### src/rtl/sprite_drawer.sv
// Sprite blitter: walks a SPRITE_W x SPRITE_H window, fetching each pixel from the
// character or background ROM and plotting it to the VGA adapter with screen clipping.
module sprite_drawer #(
  parameter int         SPRITE_W    = 8,
  parameter int         SPRITE_H    = 8,
  parameter logic [8:0] TRANSPARENT = 9'h000
) (
  input  logic        clock,
  input  logic        resetn,
  input  logic        drawChar,
  input  logic        drawBG,
  input  logic [8:0]  xCoordinate,
  input  logic [7:0]  yCoordinate,
  output logic [9:0]  char_addr,
  input  logic [8:0]  char_data,
  output logic [16:0] bg_addr,
  input  logic [8:0]  bg_data,
  output logic [8:0]  vga_x,
  output logic [7:0]  vga_y,
  output logic [8:0]  colour,
  output logic        plot,
  output logic        doneChar,
  output logic        doneBG
);

  typedef enum logic [2:0] {
    S_IDLE,
    S_FETCH,
    S_PLOT,
    S_DONE,
    S_RELEASE
  } state_t;

  localparam logic [4:0] LAST_I    = 5'(SPRITE_W - 1);
  localparam logic [4:0] LAST_J    = 5'(SPRITE_H - 1);
  localparam logic       MODE_BG   = 1'b0;
  localparam logic       MODE_CHAR = 1'b1;

  state_t      r_state;
  state_t      w_next_state;
  logic [4:0]  r_i;
  logic [4:0]  r_j;
  logic [8:0]  r_x0;
  logic [7:0]  r_y0;
  logic        r_mode;
  logic [8:0]  r_vga_x;
  logic [7:0]  r_vga_y;
  logic [8:0]  r_colour;

  logic [9:0]  w_px;
  logic [8:0]  w_py;
  logic        w_clip;
  logic        w_transp;
  logic        w_last_pix;
  logic [8:0]  w_pix_colour;

  // Screen position is computed one bit wider than the VGA ports so edges never wrap.
  assign w_px         = {1'b0, r_x0} + {5'b0, r_i};
  assign w_py         = {1'b0, r_y0} + {4'b0, r_j};
  assign w_clip       = (w_px > 10'd319) || (w_py > 9'd239);
  assign w_pix_colour = (r_mode == MODE_CHAR) ? char_data : bg_data;
  assign w_transp     = (r_mode == MODE_CHAR) && (char_data == TRANSPARENT);
  assign w_last_pix   = (r_i == LAST_I) && (r_j == LAST_J);

  assign char_addr = {5'b0, r_j} * 10'(SPRITE_W) + {5'b0, r_i};
  assign bg_addr   = {8'b0, w_py} * 17'd320 + {7'b0, w_px};

  always_ff @(posedge clock) begin
    if (!resetn) r_state <= S_IDLE;
    else         r_state <= w_next_state;
  end

  always_comb begin
    w_next_state = r_state;
    plot         = 1'b0;
    doneChar     = 1'b0;
    doneBG       = 1'b0;
    vga_x        = r_vga_x;
    vga_y        = r_vga_y;
    colour       = r_colour;
    case (r_state)
      S_IDLE:  if (drawBG || drawChar) w_next_state = S_FETCH;
      S_FETCH: w_next_state = S_PLOT;
      S_PLOT: begin
        vga_x        = w_px[8:0];
        vga_y        = w_py[7:0];
        colour       = w_pix_colour;
        plot         = !w_clip && !w_transp;
        w_next_state = w_last_pix ? S_DONE : S_FETCH;
      end
      S_DONE: begin
        doneBG       = (r_mode == MODE_BG);
        doneChar     = (r_mode == MODE_CHAR);
        w_next_state = S_RELEASE;
      end
      S_RELEASE: begin
        // Wait for the requester to drop its line so the same request cannot retrigger.
        if ((r_mode == MODE_BG) ? !drawBG : !drawChar) w_next_state = S_IDLE;
      end
      default: w_next_state = S_IDLE;
    endcase
  end

  always_ff @(posedge clock) begin
    if (!resetn) begin
      r_i      <= '0;
      r_j      <= '0;
      r_x0     <= '0;
      r_y0     <= '0;
      r_mode   <= MODE_BG;
      r_vga_x  <= '0;
      r_vga_y  <= '0;
      r_colour <= '0;
    end else begin
      case (r_state)
        S_IDLE: begin
          if (drawBG || drawChar) begin
            r_x0   <= xCoordinate;
            r_y0   <= yCoordinate;
            r_mode <= drawBG ? MODE_BG : MODE_CHAR;
            r_i    <= '0;
            r_j    <= '0;
          end
        end
        S_PLOT: begin
          r_vga_x  <= w_px[8:0];
          r_vga_y  <= w_py[7:0];
          r_colour <= w_pix_colour;
          if (r_i == LAST_I) begin
            r_i <= '0;
            r_j <= w_last_pix ? 5'd0 : r_j + 5'd1;
          end else begin
            r_i <= r_i + 5'd1;
          end
        end
        default: ;
      endcase
    end
  end

endmodule

### config.mk
export PLATFORM = asap7
export DESIGN_NAME = sprite_drawer
export DESIGN_NICKNAME = d
export VERILOG_FILES = /design/src/rtl/sprite_drawer.sv
export SDC_FILE = /design/constraint.sdc
export NUM_CORES = 1
export LEC_CHECK = 0
export BUFFER_PORTS_ARGS = -buffer_cell BUFx4_ASAP7_75t_R
export CORE_ASPECT_RATIO = 1.4
export CORE_UTILIZATION = 54
export CORNER = BC
export DETAILED_ROUTE_END_ITERATION = 10
export PLACE_DENSITY = 0.84
export SYNTH_ARGS = -nofsm -noshare
export SYNTH_HDL_FRONTEND = slang
export SYNTH_SLANG_ARGS = --single-unit
### constraint.sdc
# times in ps, capacitances in fF
create_clock -name clock -period 670 [get_ports clock]
set_clock_uncertainty 20 [all_clocks]
set_input_delay 33.5 -clock clock [delete_from_list [all_inputs] [get_ports clock]]
set_output_delay 33.5 -clock clock [all_outputs]
set_load 2 [all_outputs]
==> results of run 1 <==
[cells in the mapped netlist (14+ instances only)]
cell | count | area [um2]
XNOR2x2 | 25 | 4.01
NAND2x1 | 39 | 3.41
DFFHQNx1 | 57 | 16.6
BUFx2 | 28 | 2.04
NOR2x1 | 22 | 1.92
OA21x2 | 14 | 1.43
AND2x2 | 47 | 4.11
XOR2x2 | 15 | 2.41
INVx1 | 37 | 1.62
AOI21x1 | 16 | 1.87
OR2x2 | 14 | 1.22
AO21x1 | 20 | 1.75
OA211x2 | 30 | 3.50
[per-layer routing]
| metal | global-route usage [%] | share of wire [%] | vias to the layer above |
|---|---|---|---|
| M1 | - | - | 1663 |
| M2 | 17.7 | 35 | 2212 |
| M3 | 19.3 | 52 | 186 |
| M4 | 2.64 | 7.1 | 79 |
| M5 | 4.03 | 6.0 | 2 |
| M6 | 0 | 0 | 2 |
| M7 | 0 | 0 | - |
[final cells by class]
cell class                 count  share of cell area (%)
tap                           88                    3.69
sequential                    57                    23.9
clock inverter                 3                   0.356
inverter                      37                    2.32
multi-input combinational    324                    51.9
tie                            1                  0.0628
timing repair buffer         111                    15.5
clock buffer                  12                    2.32
[stage by stage]
stage	total power [mW]	setup slack, ps	util [%]	instances	cell area [um2]
floorplan	0.288	206	-	452	57.0
global placement	0.337	135	64.7	600	66.5
detailed placement	0.338	121	64.7	600	66.5
CTS	0.453	70.1	67.8	633	69.6
global route	0.465	52.1	67.8	633	69.6
finish	0.451	71.6	67.8	633	69.6
[cell families (layout without fill, tap and decap cells)]
kind of cell / after synthesis / after routing
AO/OA/AOI/OAI: 98 / 98
other: 1 / 1
AND/OR/NAND/NOR: 167 / 167
buffers and inverters: 70 / 163
flip-flops: 57 / 57
XOR/XNOR: 44 / 44
adder cells (fa/ha/maj): 15 / 15
[worst max-delay path, delay by kind of cell (launching register included)]
kind / cells / cell delay [ps]
buffers and inverters: 2 / 38
and+or+nand+nor: 4 / 112
DFF: 1 / 73
xor gates and xnor gates: 4 / 104
adders and majority gates: 3 / 168
[registers in the layout, indices dropped and copies added (netlist names)]
register  count
r_vga_y       8
r_vga_x       9
r_state       3
r_i           5
r_mode        1
r_y0          8
r_j           5
r_x0          9
r_colour      9
[what timing repair did]
| action | CTS | global route |
|---|---|---|
| gates resized for setup | 0 | 0 |
| hold endpoints to repair | 18 | 0 |
| hold buffers | 18 | 0 |
[power by group through the flow]
stage          Sequential (mW)  Clock (mW)  Combinational [mW]
2_1_floorplan            0.159           0               0.129
3_3_place_gp             0.162           0               0.174
3_5_place_dp             0.163           0               0.176
4_1_cts                  0.158       0.117               0.178
5_1_grt                  0.159       0.121               0.185
6_report                 0.158       0.116               0.177
[path summary, 6_finish.rpt]
path	cells after the start	end	start
min	3	r_x0[1]	xCoordinate[1]
max reg2reg	5	r_vga_y[1]	r_j[0]
min reg2reg	2	r_colour[5]	r_colour[5]
max	13	bg_addr[15]	r_j[0]
[cells in the final DEF, fill, tap and decap left out, drive strengths merged]
cell / n
AND2: 47
AND3: 9
AND4: 7
AND5: 1
AO21: 20
AO221: 4
AOI21: 16
AOI211: 1
AOI22: 1
BUF: 123
DFFHQN: 57
FA: 8
INV: 40
MAJ: 7
NAND2: 39
NOR2: 22
NOR3: 5
OA21: 14
OA211: 30
OA22: 2
OA222: 1
OA31: 1
OAI21: 7
OAI22: 1
OR2: 14
OR3: 13
OR4: 4
OR5: 6
TIELO: 1
XNOR2: 29
XOR2: 15
==> reports/summary.txt, run 1 <==
Outcome: completed
Worst EP required: 617 ps
Area taken by multi-input logic gates: 36.1 um2
Sw Ratio: 30.9%
CP Max Fanout: 13
Simple-gate share of the synthesized area: 26.9%
Wire length on M2: 381 um
Max Slew Vio Count: 0
DR WL M3: 565 um
Post-CTS setup buffers: 0
HP Class: input pin to flip-flop
Starting Density: 55.5%
Fmax: 1.67 GHz
Reg2reg setup slack: 352 ps
Routed length on M4: 77 um
GR Overflow Total: 0
Register share of total power: 35.0%
Leak: 47.1 nW
Register Area: 16.6 um2
Async set-reset flop share out of synthesis: 0%
Max H-tree Level: 3
Final WL: 1.09 mm
Main combinational cell family by area after synthesis: simple AND/OR/NAND/NOR gates
Switch Pwr: 140 uW
Final ANT Viol Nets: 0
Total CTS buffers: 9
Yosys reg bits: 57
Combinational share of power: 39.3%
Critical Path Slowest Stage Cell: FAx1
RePlAce Congestion: 0.546
Nets: 588
Compound-Gate Fraction of Synth Area: 19.5%
Max_slew headroom: 20.9%
Skew-Pair Late Insertion Delay: 46 ps
All-Layer GR Usage: 9.01%
Die H: 14.2 um
Synth warnings: 1
Ant diodes: 0
Core Box Area: 103 um2
TritonCTS clock tree: built
Clock root buffer: BUFx4
Syn_nets: 499
Max-Cap Viols: 0
Most frequent CP cell: FAx1
Input/output buffers: 93
CTS Sinks: 57
Area growth syn-to-layout: 22.2%
Die area: 151 um2
Internal: 312 uW
# rows: 44
Vias in the first global route: 4000
CP cell instances: NOR2x1 -> FAx1 -> XNOR2x2 -> AND2x2 -> FAx1 -> FAx1 -> INVx1 -> XNOR2x2 -> XNOR2x1 -> OR5x1 -> OR3x2 -> XNOR2x1 -> BUFx4
DR vias: 4144
Adder-cell area share of the yosys netlist: 4.48%
Primary FF master, synth: DFFHQNx1
Crit Path Class: flip-flop to primary output
Tmin final: 598 ps
CP startpoint kind: flip-flop
Setup TNS: 0 ps
Tcrit/Tclk final: 89.3%
Final hold viol count: 0
Pre-antenna DRT Iters: 4
Largest net degree at the start of global routing: 58
Share of cells above drive strength 1: 51.9%
Arrival time worst endpoint: 545 ps
DRT iter0 DRCs: 104
XOR/XNOR Fraction of Synth Area: 12.5%
Worst setup EP type: primary output
Via density: 6.55
Average size of a mapped cell: 0.126 um2
Hpwl dp: 818 um
Max IR drop VDD: 1830 uV
Global-route wire length before repair: 1.76 mm
CTS Buffer Depth: 2
Cells after Synth: 452
Sequential fraction of the synthesis area: 29.2%
Max incr delay on CP: 118 ps
Die span in x: 10.7 um
Slew @ Worst Pin: 253 ps
Unrepaired setup endpoints after global routing: false
Clock transition at the registers of the reported paths: 16 ps
Clock power frac: 25.7%
WL/cell: 1.72 um
Hold_ws: 3.94 ps
Post-route DRC: 0
Mapped Area: 57.0 um2
Pwr dens: 6480 mW/mm2
Post-synthesis cell type count: 36
Filler cell count: 572
Final setup vio count: 0
Ports: 95
(Power assumes the default switching activity.)
==> inputs of run 2 (changes only) <==
--- a/config.mk
+++ b/config.mk
@@ -6,7 +6,7 @@
 export NUM_CORES = 1
 export LEC_CHECK = 0
 export BUFFER_PORTS_ARGS = -buffer_cell BUFx4_ASAP7_75t_R
-export CORE_ASPECT_RATIO = 1.4
+export CORE_ASPECT_RATIO = 1.75
 export CORE_UTILIZATION = 54
 export CORNER = BC
 export DETAILED_ROUTE_END_ITERATION = 10
==> run 2 against run 1 <==
  * Register-to-register slack gained 4 ps
  * Power is 2.5% higher
  * Sequential share of layout area decreased by 0.19 points
  * Largest power group unchanged
==> reports/summary.txt, run 2 (same netlist as run 1, synthesis figures left out) <==
Design Power: 463 uW (+2.5%)
CTS Sinks: 57 (unchanged)
Fin area: 70.2 um2 (+0.82%)
Finished Layout Cells: 645 (+1.9%)
Max IR drop VDD: 1860 uV (+2.0%)
Final WL: 1.11 mm (+1.7%)
Tcrit/Tclk final: 88.9% (-0.41 points)
Post-CTS setup buffers: 0 (unchanged)
Placed cell area: 66.8 um2 (+0.53%)
HP Class: input pin to flip-flop
Hpwl dp: 846 um (+3.5%)
Vias in the first global route: 4101 (+2.5%)
Pre-antenna DRT Iters: 4 (unchanged)
Share of cells above drive strength 1: 51.9% (unchanged)
Hold_ws: 4.39 ps (+0.456 ps)
Clock transition at the registers of the reported paths: 15 ps (about the same)
Max H-tree Level: 3 (unchanged)
RePlAce Congestion: 0.552 (+1.2%)
Max_slew headroom: 21.1% (+0.27 points)
Die area: 152 um2 (+0.68%)
Starting Density: 54.7% (-0.85 points)
Crit Path Class: flip-flop to primary output
Worst EP required: 617 ps (about the same)
Die span in x: 9.77 um (-8.6%)
Post_cts resized: 0 (unchanged)
Register share of total power: 34.2% (-0.8 points)
Final setup vio count: 0 (unchanged)
Max Slew Vio Count: 0 (unchanged)
Clock root buffer: BUFx4
Final ANT Viol Nets: 0 (unchanged)
Clock power frac: 27.5% (+1.8 points)
CTS Buffer Depth: 2 (unchanged)
Tmin final: 596 ps (-2.77 ps)
Pwr dens: 6590 mW/mm2 (+1.7%)
Skew-Pair Late Insertion Delay: 45 ps (about the same)
Via density: 6.39 (-2.3%)
Max-Cap Viols: 0 (unchanged)
Worst setup EP type: primary output
Internal: 326 uW (+4.7%)
Area growth syn-to-layout: 23.2%
WL/cell: 1.72 um (-0.15%)
Sw Ratio: 29.5% (-1.4 points)
Die H: 15.6 um (+10%)
Nets: 588 (unchanged)
Core Box Area: 104 um2 (+1.6%)
CP Max Fanout: 13 (unchanged)
Total CTS buffers: 9 (unchanged)
CP startpoint kind: flip-flop
Switch Pwr: 137 uW (-2.2%)
Regs by FF count: r_colour: 9 flops, r_vga_x: 9 flops, r_x0: 9 flops
Slew @ Worst Pin: 252 ps (-0.865 ps)
Combinational share of power: 38.3% (-1.0 points)
GR Overflow Total: 0 (unchanged)
Ant diodes: 0 (unchanged)
Unrepaired setup endpoints after global routing: false
Outcome: completed
Setup ws final: 74.3 ps (+2.77 ps)
DRT iter0 DRCs: 110 (+5.8%)
All-Layer GR Usage: 9.17% (+0.16 points)
Most frequent cells in the layout: BUFx4 (102), DFFHQNx1 (57), AND2x2 (47)
Arrival time worst endpoint: 542 ps (-3 ps)
Hold buffers post-CTS: 18 (unchanged)
# rows: 50 (+14%)
Setup TNS: 0 ps (unchanged)
Leak: 47.4 nW (+0.47%)
Largest net degree at the start of global routing: 58 (unchanged)
Fmax: 1.68 GHz (+0.46%)
Dpl cells: 612 (+2.0%)
Final hold viol count: 0 (unchanged)
Finished Core Util: 67.3% (-0.50 points)
TritonCTS clock tree: built
Pre-CTS setup slack: 124 ps (+3.02 ps)
DR vias: 4124 (-0.48%)
Global-route wire length before repair: 1.83 mm (+4.1%)
Ports: 95 (unchanged)
Post-route DRC: 0 (unchanged)
Input/output buffers: 93 (unchanged)
Commonest non-fill, non-tap cell in the layout: BUFx4
run 2: cell count changes in the layout (fill, tap and decap cells not counted), sizes merged:
cell	delta
BUF	+3
INV	-3
run 2: worst paths after layout:
path | start | to | slack (ps) | cells after the start
min | xCoordinate[2] | r_x0[2] | 4 | 3
max | r_j[0] | bg_addr[15] | 74 | 13
min reg2reg | r_colour[6] | r_colour[6] | 27 | 2
max reg2reg | r_j[0] | r_vga_y[1] | 356 | 5
run 2: critical path, cell delays in order (launching register included):
cell and delay (ps):
DFFHQNx1 74, NOR2x1 21, FAx1 117, XNOR2x2 41
AND2x2 18, FAx1 28, FAx1 21, INVx1 17
XNOR2x2 29, XNOR2x1 17, OR5x1 41, OR3x2 33
XNOR2x1 16, BUFx4 21
run 2: routing by layer:
| metal | routed length [um] | GRT usage, % | up-vias | part of all wire, % |
|---|---|---|---|---|
| M7 | 0 | 0 | - | 0 |
| M6 | 0 | 0 | 2 | 0 |
| M5 | 86 | 5.05 | 2 | 7.8 |
| M4 | 62 | 2.23 | 76 | 5.6 |
| M3 | 592 | 20.1 | 190 | 53 |
| M2 | 368 | 17.1 | 2190 | 33 |
| M1 | - | - | 1664 | - |
run 2: area by class of cell:
| class | instances | area, um2 |
|---|---|---|
| inverters | 37 | 1.62 |
| clock buffers | 15 | 2.08 |
| multi-input cells | 324 | 36.1 |
| repair buffers | 111 | 10.8 |
| well taps | 100 | 2.92 |
| tie cells | 1 | 0.0437 |
| fillers | 555 | 34.0 |
| flip-flops and latches | 57 | 16.6 |
run 2: power by group through the flow:
| stage | logic, mW | clock network (mW) | registers (mW) |
|---|---|---|---|
| global placement | 0.174 | 0 | 0.162 |
| detailed placement | 0.175 | 0 | 0.163 |
| finish | 0.177 | 0.127 | 0.158 |
| CTS | 0.178 | 0.128 | 0.158 |
| global route | 0.185 | 0.132 | 0.159 |
| floorplan | 0.129 | 0 | 0.159 |
==> inputs of run 3 (changes only) <==
==> constraint.sdc (replaced) <==
# times in ps, capacitances in fF
create_clock -name clock -period 700 [get_ports clock]
set_clock_uncertainty 20 [all_clocks]
set_input_delay 35 -clock clock [delete_from_list [all_inputs] [get_ports clock]]
set_output_delay 35 -clock clock [all_outputs]
set_load 2 [all_outputs]
==> run 3 against run 2 <==
  * Non-clock buffer count did not move
  * Largest cell class unchanged
  * Clock-buffer cell count fell by 2
  * Via count rose by 0.87%
  * Final cell count rose by 0.16%
  * Global-route usage decreased by 0.17 points
  * Design area decreased by 0.48%
  * Power fell by 8.4%
  * Core utilization decreased by 0.32 points
  * Hold slack better by 0.22 ps
  * Combinational power shrank 4%
  * Register-to-register slack better by 30 ps
==> reports/summary.txt, run 3 (same netlist as run 1, synthesis figures left out) <==
Outcome: completed
Hpwl dp: 848 um (+0.28%)
GR Overflow Total: 0 (unchanged)
Largest net degree at the start of global routing: 58 (unchanged)
Tcrit/Tclk final: 85.5%
Worst setup EP type: primary output
Clock root buffer: BUFx4
CP cell instances: NOR2x1 -> FAx1 -> XNOR2x2 -> AND2x2 -> FAx1 -> FAx1 -> INVx1 -> XNOR2x2 -> XNOR2x1 -> OR5x1 -> OR3x2 -> XNOR2x1 -> BUFx4
Worst EP required: 645 ps (+28 ps)
Final WL: 1.10 mm (-0.54%)
Post-route DRC: 0 (unchanged)
Via density: 6.44 (+0.72%)
Die span in x: 9.77 um (unchanged)
Final hold viol count: 0 (unchanged)
Total CTS buffers: 9 (unchanged)
Pwr dens: 6070 mW/mm2 (-8.0%)
Final ANT Viol Nets: 0 (unchanged)
Input/output buffers: 93 (unchanged)
Ports: 95 (unchanged)
CTS Buffer Depth: 2 (unchanged)
Pre-antenna DRT Iters: 4 (unchanged)
Ant diodes: 0 (unchanged)
Die area: 152 um2 (unchanged)
DR vias: 4160 (+0.87%)
Max IR drop VDD: 1430 uV (-23%)
Filler cell count: 542 (-2.3%)
Core Box Area: 104 um2 (unchanged)
HP Class: input pin to flip-flop
Slew @ Worst Pin: 256 ps (+3.68 ps)
Crit Path Class: flip-flop to primary output
Hold buffers post-CTS: 18 (unchanged)
Starting Density: 54.7% (unchanged)
Crit-path leading delay family: adder cells
CP startpoint kind: flip-flop
Nets: 588 (unchanged)
Pre-CTS setup slack: 152 ps (+28.1 ps)
Share of cells above drive strength 1: 52.0% (+0.088 points)
Post_cts resized: 0 (unchanged)
# rows: 50 (unchanged)
Critical Path Slowest Stage Cell: FAx1
Setup ws final: 102 ps (+27.4 ps)
DRT iter0 DRCs: 90 (-18%)
Max H-tree Level: 3 (unchanged)
Setup TNS: 0 ps (unchanged)
Leak: 46.9 nW (-0.88%)
Hold_ws: 4.62 ps (+0.224 ps)
Max_slew headroom: 20.0% (-1.1 points)
All-Layer GR Usage: 9.00% (-0.17 points)
Max incr delay on CP: 116 ps (about the same)
Tmin final: 598 ps
Arrival time worst endpoint: 543 ps (about the same)
Unrepaired setup endpoints after global routing: false
CTS Sinks: 57 (unchanged)
Fmax: 1.67 GHz
Max-Cap Viols: 0 (unchanged)
Area growth syn-to-layout: 22.6%
Skew-Pair Late Insertion Delay: 46 ps (about the same)
Most frequent cells in the layout: BUFx4 (102), DFFHQNx1 (57), AND2x2 (47)
Max Slew Vio Count: 0 (unchanged)
Regs by FF count: r_colour: 9 flops, r_vga_x: 9 flops, r_x0: 9 flops
Global-route wire length before repair: 1.81 mm (-1.1%)
Number of buffers and inverters on the critical path: 2 (unchanged)
Finished Core Util: 67.0% (-0.32 points)
Area taken by multi-input logic gates: 36.1 um2 (unchanged)
Commonest non-fill, non-tap cell in the layout: BUFx4
Final setup vio count: 0 (unchanged)
CP Max Fanout: 13 (unchanged)
Vias in the first global route: 4195 (+2.3%)
RePlAce Congestion: 0.550 (-0.43%)
WL/cell: 1.71 um (-0.69%)
Clock transition at the registers of the reported paths: 16 ps (about the same)
Die H: 15.6 um (unchanged)
Most frequent CP cell: FAx1
Register Area: 16.6 um2 (unchanged)
TritonCTS clock tree: built
Post-CTS setup buffers: 0 (unchanged)
==> run 3: cell types whose count changed in the layout (fill, tap and decap cells not counted), sizes merged <==
cell and change:
BUF -2, INV +3
==> run 3: path summary, 6_finish.rpt <==
path | startpoint | end | slack (ps) | depth (start not counted)
worst min-delay path | yCoordinate[7] | r_y0[7] | 5 | 3
worst max register to register | r_j[0] | r_vga_y[1] | 387 | 5
worst max-delay path | r_j[0] | bg_addr[15] | 102 | 13
worst min register to register | r_state[0] | r_state[0] | 27 | 1
==> run 3: area by class of cell <==
type	count	area share, %
Clock inverter	3	0.355
Inverter	37	2.32
Timing Repair Buffer	111	15.5
Tap cell	100	4.17
Tie cell	1	0.0626
Clock buffer	13	2.15
Sequential cell	57	23.8
Multi-Input combinational cell	324	51.7
==> run 3: power breakdown <==
group / internal (mW) / switching, mW / total [mW]
clock network: 0.0530 / 0.0499 / 0.103
logic: 0.0975 / 0.0720 / 0.170
registers: 0.139 / 0.0124 / 0.151
total: 0.289 / 0.134 / 0.424
==> run 3: per-stage QoR <==
step | area [um2] | cells | power (mW)
final | 69.9 | 646 | 0.424
after global routing | 69.9 | 646 | 0.435
after CTS | 69.9 | 646 | 0.425
after detailed placement | 66.8 | 612 | 0.323
after global placement | 66.8 | 612 | 0.322
after floorplan | 57.0 | 452 | 0.276
==> run 3: routing by layer <==
metal	vias up	wire, um	share of wire [%]	global-route usage, %
M7	-	0	0	0
M6	2	0	0	0
M5	2	80	7.3	4.54
M4	74	57	5.2	2.05
M3	180	598	54	20.6
M2	2235	367	33	16.3
M1	1667	-	-	-
==> run 3: worst register-to-register path: cells and delay by family, from the launching register on <==
kind | cells | stage delay [ps]
AOI/OAI and AO/OA | 1 | 11
adders and majority gates | 1 | 116
DFF | 1 | 73
and+or+nand+nor | 3 | 84
